==> src/rtl/mips32_multi_cycle_pkg.sv <==
// mips32_multi_cycle_pkg: opcodes, FSM states and ALU helpers shared by the multi-cycle core
package mips32_multi_cycle_pkg;
  typedef enum logic [2:0] {S_FETCH, S_DECODE, S_EXEC, S_MEM, S_WB, S_TRAP} state_t;
  typedef enum logic [2:0] {ALU_ADD, ALU_SUB, ALU_AND, ALU_OR, ALU_SLT, ALU_SLTU, ALU_SLL, ALU_SRL} alu_op_t;
  localparam logic [5:0] OP_RTYPE = 6'h00, OP_J = 6'h02, OP_JAL = 6'h03, OP_BEQ = 6'h04, OP_BNE = 6'h05;
  localparam logic [5:0] OP_ADDI = 6'h08, OP_ANDI = 6'h0C, OP_ORI = 6'h0D, OP_LW = 6'h23, OP_SW = 6'h2B;
  localparam logic [5:0] FN_SLL = 6'h00, FN_SRL = 6'h02, FN_ADD = 6'h20, FN_SUB = 6'h22;
  localparam logic [5:0] FN_AND = 6'h24, FN_OR = 6'h25, FN_SLT = 6'h2A, FN_SLTU = 6'h2B;
  function automatic logic legal(input logic [5:0] op, input logic [5:0] fn);
    if (op == OP_RTYPE) return fn inside {FN_SLL, FN_SRL, FN_ADD, FN_SUB, FN_AND, FN_OR, FN_SLT, FN_SLTU};
    return op inside {OP_J, OP_JAL, OP_BEQ, OP_BNE, OP_ADDI, OP_ANDI, OP_ORI, OP_LW, OP_SW};
  endfunction
  function automatic alu_op_t alu_decode(input logic [5:0] op, input logic [5:0] fn);
    return op == OP_ANDI ? ALU_AND : op == OP_ORI ? ALU_OR : op != OP_RTYPE ? ALU_ADD :
      fn == FN_SUB ? ALU_SUB : fn == FN_AND ? ALU_AND : fn == FN_OR ? ALU_OR :
      fn == FN_SLT ? ALU_SLT : fn == FN_SLTU ? ALU_SLTU : fn == FN_SLL ? ALU_SLL :
      fn == FN_SRL ? ALU_SRL : ALU_ADD;
  endfunction
  function automatic logic [31:0] alu(input alu_op_t f, input logic [31:0] a, input logic [31:0] b,
                                      input logic [4:0] sh);
    case (f)
      ALU_ADD:  return a + b;
      ALU_SUB:  return a - b;
      ALU_AND:  return a & b;
      ALU_OR:   return a | b;
      ALU_SLT:  return {31'd0, $signed(a) < $signed(b)};
      ALU_SLTU: return {31'd0, a < b};
      ALU_SLL:  return b << sh;
      default:  return b >> sh;
    endcase
  endfunction
endpackage

==> src/rtl/mips32_multi_cycle_if.sv <==
// mips32_multi_cycle_if: shared instruction/data memory port with a req/ack handshake
interface mips32_multi_cycle_if #(parameter int ADDR_W = 32);
  logic              mem_req;
  logic              mem_we;
  logic [ADDR_W-1:0] mem_addr;
  logic [31:0]       mem_wdata;
  logic [31:0]       mem_rdata;
  logic              mem_ack;
  modport master(output mem_req, mem_we, mem_addr, mem_wdata, input mem_rdata, mem_ack);
  modport slave(input mem_req, mem_we, mem_addr, mem_wdata, output mem_rdata, mem_ack);
endinterface

==> src/rtl/mips32_multi_cycle_regfile.sv <==
// mips32_multi_cycle_regfile: 32x32 registers, two async reads, one sync write, r0 reads as zero
module mips32_multi_cycle_regfile (
  input  logic        clk,
  input  logic        reset,
  input  logic [4:0]  ra,
  input  logic [4:0]  rb,
  input  logic        we,
  input  logic [4:0]  wa,
  input  logic [31:0] wd,
  output logic [31:0] da,
  output logic [31:0] db
);
  logic [31:0] regs [32];
  always_ff @(posedge clk or posedge reset)
    if (reset) for (int i = 0; i < 32; i++) regs[i] <= '0;
    else if (we && wa != 5'd0) regs[wa] <= wd;
  assign da = ra == 5'd0 ? '0 : regs[ra];
  assign db = rb == 5'd0 ? '0 : regs[rb];
endmodule

==> src/rtl/mips32_multi_cycle.sv <==
// mips32_multi_cycle: multi-cycle MIPS32 core; fetch and data share one req/ack memory port
module mips32_multi_cycle
  import mips32_multi_cycle_pkg::*;
#(
  parameter logic [31:0] RESET_PC = 32'h0000_0000,
  parameter int          ADDR_W   = 32
) (
  input  logic                 clk,
  input  logic                 reset,
  mips32_multi_cycle_if.master mem,
  output logic [31:0]          pc,
  output logic                 instr_done,
  output logic                 trap
);
  state_t state, state_nx;
  logic [31:0] ir, npc, a, b, alu_out, mdr, rf_a, rf_b, pc_nx, wd, addr, sext, opb;
  logic [5:0] op;
  logic [4:0] wa;
  logic we, pc_ld, req, go, branch, jump, taken;
  assign op     = ir[31:26];
  assign sext   = {{16{ir[15]}}, ir[15:0]};
  assign opb    = op == OP_RTYPE ? b : (op == OP_ANDI || op == OP_ORI) ? {16'h0, ir[15:0]} : sext;
  assign jump   = op == OP_J || op == OP_JAL;
  assign branch = jump || op == OP_BEQ || op == OP_BNE;
  assign taken  = op == OP_BEQ ? a == b : a != b;
  assign trap   = state == S_TRAP;
  mips32_multi_cycle_regfile rf (
    .clk(clk), .reset(reset), .ra(ir[25:21]), .rb(ir[20:16]),
    .we(we), .wa(wa), .wd(wd), .da(rf_a), .db(rf_b)
  );
  always_ff @(posedge clk or posedge reset)
    if (reset) begin
      state <= S_FETCH;
      pc <= RESET_PC;
      {ir, npc, a, b, alu_out, mdr} <= '0;
    end else begin
      state <= state_nx;
      if (state == S_FETCH && mem.mem_ack) begin
        ir <= mem.mem_rdata;
        npc <= pc + 32'd4;
      end
      if (state == S_DECODE) {a, b} <= {rf_a, rf_b};
      if (state == S_EXEC) alu_out <= alu(alu_decode(op, ir[5:0]), a, opb, ir[10:6]);
      if (state == S_MEM && mem.mem_ack) mdr <= mem.mem_rdata;
      if (pc_ld) pc <= pc_nx;
    end
  always_comb begin
    state_nx = state;
    pc_ld = 1'b0;
    pc_nx = npc;
    we = 1'b0;
    wa = ir[20:16];
    wd = alu_out;
    instr_done = 1'b0;
    req = 1'b0;
    addr = alu_out;
    case (state)
      S_FETCH: begin
        req = 1'b1;
        addr = pc;
        state_nx = mem.mem_ack ? S_DECODE : S_FETCH;
      end
      S_DECODE: state_nx = legal(op, ir[5:0]) ? S_EXEC : S_TRAP;
      S_EXEC: begin
        state_nx = (op == OP_LW || op == OP_SW) ? S_MEM : branch ? S_FETCH : S_WB;
        pc_ld = branch;
        instr_done = branch;
        pc_nx = jump ? {npc[31:28], ir[25:0], 2'b00} : taken ? npc + {sext[29:0], 2'b00} : npc;
        we = op == OP_JAL;
        wa = 5'd31;
        wd = npc;
      end
      S_MEM: begin
        req = 1'b1;
        state_nx = !mem.mem_ack ? S_MEM : op == OP_SW ? S_FETCH : S_WB;
        pc_ld = mem.mem_ack && op == OP_SW;
        instr_done = pc_ld;
      end
      S_WB: begin
        we = 1'b1;
        wa = op == OP_RTYPE ? ir[15:11] : ir[20:16];
        wd = op == OP_LW ? mdr : alu_out;
        pc_ld = 1'b1;
        instr_done = 1'b1;
        state_nx = S_FETCH;
      end
      default: ;
    endcase
  end
  // Reset gates the request combinationally so a pending transaction is dropped at once
  assign go            = req && !reset;
  assign mem.mem_req   = go;
  assign mem.mem_we    = go && state == S_MEM && op == OP_SW;
  assign mem.mem_addr  = go ? ADDR_W'(addr & ~32'h3) : '0;
  assign mem.mem_wdata = mem.mem_we ? b : '0;
endmodule
==> src/flat_wrapper.sv <==
// flat-port wrapper written by rule: the top's interface ports become plain ports
module mips32_multi_cycle_flat import mips32_multi_cycle_pkg::*;
#(
  parameter logic [31:0] RESET_PC = 32'h0000_0000,
  parameter int          ADDR_W   = 32
)
  (clk, reset, pc, instr_done, trap, mem_mem_req, mem_mem_we, mem_mem_addr, mem_mem_wdata, mem_mem_rdata, mem_mem_ack);
  mips32_multi_cycle_if #(.ADDR_W(ADDR_W)) mem_i ();
  input  logic clk;
  input  logic reset;
  output logic [31:0] pc;
  output logic instr_done;
  output logic trap;
  output wire logic [$bits(mem_i.mem_req)-1:0] mem_mem_req;
  output wire logic [$bits(mem_i.mem_we)-1:0] mem_mem_we;
  output wire logic [$bits(mem_i.mem_addr)-1:0] mem_mem_addr;
  output wire logic [$bits(mem_i.mem_wdata)-1:0] mem_mem_wdata;
  input wire logic [$bits(mem_i.mem_rdata)-1:0] mem_mem_rdata;
  input wire logic [$bits(mem_i.mem_ack)-1:0] mem_mem_ack;
  assign mem_mem_req = mem_i.mem_req;
  assign mem_mem_we = mem_i.mem_we;
  assign mem_mem_addr = mem_i.mem_addr;
  assign mem_mem_wdata = mem_i.mem_wdata;
  assign mem_i.mem_rdata = mem_mem_rdata;
  assign mem_i.mem_ack = mem_mem_ack;
  mips32_multi_cycle #(.RESET_PC(RESET_PC), .ADDR_W(ADDR_W)) u_core (.clk(clk), .reset(reset), .mem(mem_i), .pc(pc), .instr_done(instr_done), .trap(trap));
endmodule
==> config.mk <==
export PLATFORM = ihp-sg13g2
export DESIGN_NAME = mips32_multi_cycle_flat
export DESIGN_NICKNAME = d
export VERILOG_FILES = /design/src/rtl/mips32_multi_cycle_pkg.sv /design/src/rtl/mips32_multi_cycle_if.sv /design/src/rtl/mips32_multi_cycle_regfile.sv /design/src/rtl/mips32_multi_cycle.sv /design/src/flat_wrapper.sv
export SDC_FILE = /design/constraint.sdc
export NUM_CORES = 2
export LEC_CHECK = 0
export ABC_AREA = 0
export CORE_MARGIN = 22
export CORE_UTILIZATION = 49
export DETAILED_ROUTE_END_ITERATION = 8
export DONT_BUFFER_PORTS = 1
export GPL_ROUTABILITY_DRIVEN = 0
export HOLD_SLACK_MARGIN = 0.1
export PLACE_DENSITY_LB_ADDON = 0.1
export SLEW_MARGIN = 40
export SYNTH_ARGS = -nofsm -noshare
export SYNTH_HDL_FRONTEND = slang
export SYNTH_SLANG_ARGS = --single-unit
==> constraint.sdc <==
create_clock -name clk -period 25.5 [get_ports clk]
set_input_delay 5.1 -clock clk [delete_from_list [all_inputs] [get_ports clk]]
set_output_delay 5.1 -clock clk [all_outputs]
set_load 0.1 [all_outputs]
==> results list <==
- The worst setup path is of the input pin to output pin kind.
* Width of the die: approximately 570 µm
- In this run the most critical hold path is launched from u_core.rf.regs[792].
- Entering global routing, the biggest net connects 17 pins.
- The first global-routing pass estimated ~520000 µm of wire.
- The worst setup path is launched from an input pin.
- Sequential Power Share: 41.6%
* Count of buffers from port buffering: 0
* Post-detailed-route via-to-cell ratio: 7.89
- Total iterations of the first detailed-routing run: 6
- The worst register-to-register path ends at u_core.rf.regs[249].
- Of the post-synthesis cell area, the dominant cell type holds around 44%.
- Number of register bits inferred by synthesis: 1219
- Portion of total power attributed to combinational logic: 39.5%
- Power Internal: between 6 and 7 mW
* Clock transition at the registers of the reported paths: around 20 ps
- Total setup violations reported at the end of the flow: 0
- In this run the deepest clock path goes through 4 buffers.
- Area of the mapped netlist: 0.135 mm²
- At the end of the flow, the number of nets in the layout was between 7k and 8k.
- Main flop type after synthesis: dfrbpq_1
* Post-synthesis sequential area ratio: ~44%
- The analysis attributes to cell leakage a power of a little under 9000 nW.
- PwrDens: between 60 and 70 mW/mm²
- Ratio of final minimum period to clock period: 47.8%
* Setup fix buffers added after clock tree synthesis: 0
- The total overflow left after global routing is 0.
- The worst pin sits at a relative slew slack of roughly 49%.
- The number of antenna violations at the first check in global routing was 0.
* Dominant cells by area after synthesis: dfrbpq_1 (44%), mux4_1 (17%), o21ai_1 (6.1%), a21oi_1 (5.3%), nand2_1 (4.6%)
- Top cell types by occurrence after synthesis: dfrbpq_1 (1219), o21ai_1 (906), nand2_1 (851)
* R2R cell count: 15
- The number of antenna diodes in the final layout is 0.
- DIE AREA: ~0.32 mm²
- In this run, post-CTS hold repair placed 0 buffers.
- For this run, the number of Yosys warnings is 1.
- Worst clock skew on the final layout: between 20 and 30 ps
* Worst hold-check path type: flop to flop
- Setup repair after global routing left no endpoint under its margin.
- The tree is rooted in a buf_16.
- Leading cell type by number of instances after synthesis: dfrbpq_1
- The flow ran to the end, but the final reports show violations.
- In the routed design, unresolved DRC markers number 0.
- TritonCTS clock tree: done
- Share of post-route cells with drive strength above 1: around 3.2%
- Initial core utilization: between 40% and 50%
- Clock net sink count: 1219
- Total wire length after detailed routing: about 370000 µm
- Via count of the routed design: approximately 63k
- In this run, CTS created clock tree buffers numbering ~200.
- In this run the mean area of a mapped cell was between 15 and 20 µm².
- Count of different cell masters after synthesis: 39
- The tool flagged a number of max-cap violations equal to 0.
- For this run, the top clock speed supported by timing is 82.0 MHz.
* Number of instances in the synthesized netlist: around 7.6k
* CTS resizes: 0
- Die Span Y: roughly 570 µm
- 135 I/O pins were placed.
- H-tree levels: 5
- Tap cell instance count: 0
- In this run the critical register-to-register path is launched from u_core.ir[29].
- Via count of the first global-routing pass: around 60k
- Insertion delay of the later-clocked pin in the worst-skew pair: 460 ps
- For the worst setup path, the data required time is just over 20000 ps.
* Type of destination of the critical path: output pin
- Detailed placement HPWL: around 290000 µm
* Largest area contributor in the synthesized netlist: dfrbpq_1
- Worst Tran Pin Value: 1270 ps
- Summed over all nets, the switching power comes to around 3.1 mW.
- At the worst endpoint, the arrival time is 7090 ps.
- Compared with the post-synthesis result, the final layout area differs by 7.03%.
- The clock network is responsible for between 10% and 20% of the overall power.
- Maximum vdd drop: approximately 1.4 mV
- Fraction of power spent switching nets: approximately a third
- Global routing used about 14% of the available tracks.
* Hold depth: 2
* Detail-routed net length per standard cell: 46.9 µm
* Post-route setup TNS: 0 ps
- Number of antenna-violating nets in the routed design: 0
- In this run the standard cell core region covers 0.273 mm².
- The number of max-fanout violations in the final report is 1.
- Subtracting the final worst setup slack from the clock period gives 12190 ps.
* Hold Path Sink: u_core.rf.regs[792]
- Number of standard-cell rows in the floorplan: between 100 and 150
* Count of pins over their slew limit: 0
- Final-report hold violation count: 0
* Utilization of the core after routing: between 50 and 60%
- Crit path max fanout: 8
* Violated checks: fanout limit
- Across all register-to-register paths, the minimum setup slack is approximately 21000 ps.
- Initial DRC Count: 4575
-- power by group through the flow --
| stage | Sequential [mW] | Clock (mW) | Combinational [mW] |
|---|---|---|---|
| floorplan | 3.90 | 0 | 2.94 |
| global placement | 4.01 | 0 | 3.72 |
| detailed placement | 4.03 | 0 | 3.75 |
| CTS | 4.01 | 1.82 | 3.76 |
| global route | 4.07 | 1.89 | 4.05 |
| finish | 4.02 | 1.83 | 3.82 |
-- final cells by class --
| type | count | area, µm² |
|---|---|---|
| Sequential cell | 1219 | 59700 |
| Multi-Input combinational cell | 5143 | 65500 |
| Fill cell | 14800 | 129000 |
| Tie cell | 2 | 14.5 |
| Clock buffer | 210 | 9530 |
| Inverter | 215 | 1170 |
| Timing Repair Buffer | 1141 | 8330 |
-- worst max-delay path by stage --
stage | to | slack, ps | cells after the start | start
6_report | mem_mem_wdata[23] | 13310 | 6 | reset
4_1_cts | mem_mem_wdata[24] | 13250 | 6 | reset
3_3_place_gp | mem_mem_wdata[22] | 13310 | 6 | reset
2_1_floorplan | u_core.a[0] | 9970 | 1 | reset
3_5_place_dp | mem_mem_wdata[24] | 13250 | 6 | reset
5_1_grt | mem_mem_wdata[23] | 13110 | 6 | reset
-- flip-flops by register name (all words and copies together), names as in the netlist --
register and flops:
u_core.rf.regs 992, u_core.a 32, u_core.state 3, u_core.pc 32, u_core.ir 32, u_core.mdr 32, u_core.b 32, u_core.npc 32
u_core.alu_out 32
-- critical path, stage by stage --
cell and delay [ps]:
nor3_1 340, buf_1 220, buf_1 200, buf_1 560, buf_1 260, and2_1 400
-- cell families after synthesis --
group,share of synthesized area (%)
multiplexers,20.0
other,0.00539
buffers and inverters,7.10
AO/OA/AOI/OAI,14.8
flip-flops,44.3
XOR/XNOR,1.27
AND/OR/NAND/NOR,12.5
-- cells in the final DEF (no fill, tap or decap), drive strengths merged, types with 23 or more instances in the layout --
cell type and instances:
a21o 65, dfrbpq 1219, and2 121, nor3 70, nand4 23, a221oi 120
o21ai 906, a22oi 162, nand3 105, mux2 233, buf 1351, or2 24
inv 215, nand2b 67, xor2 54, nand2 852, nor4 41, nor2 770
a21oi 806, xnor2 64, mux4 596
-- per-stage QoR --
step	setup WS, ps	hold slack (ps)	total power, mW	instances	cell area [µm²]
global placement	13310	279	7.73	7717	135000
global route	13110	307	10.0	7930	144000
detailed placement	13250	287	7.77	7720	135000
finish	13310	291	9.67	7930	144000
floorplan	9970	272	6.84	7597	135000
CTS	13250	294	9.59	7930	144000
-- routing by layer --
layer	global-route usage [%]	vias to the layer above	routed length [µm]
Metal1	-	29200	-
Metal2	32.5	30800	171000
Metal3	24.7	2447	176000
Metal4	1.04	136	22500
Metal5	0.224	-	2420
Power figures use the tool's default switching activity.
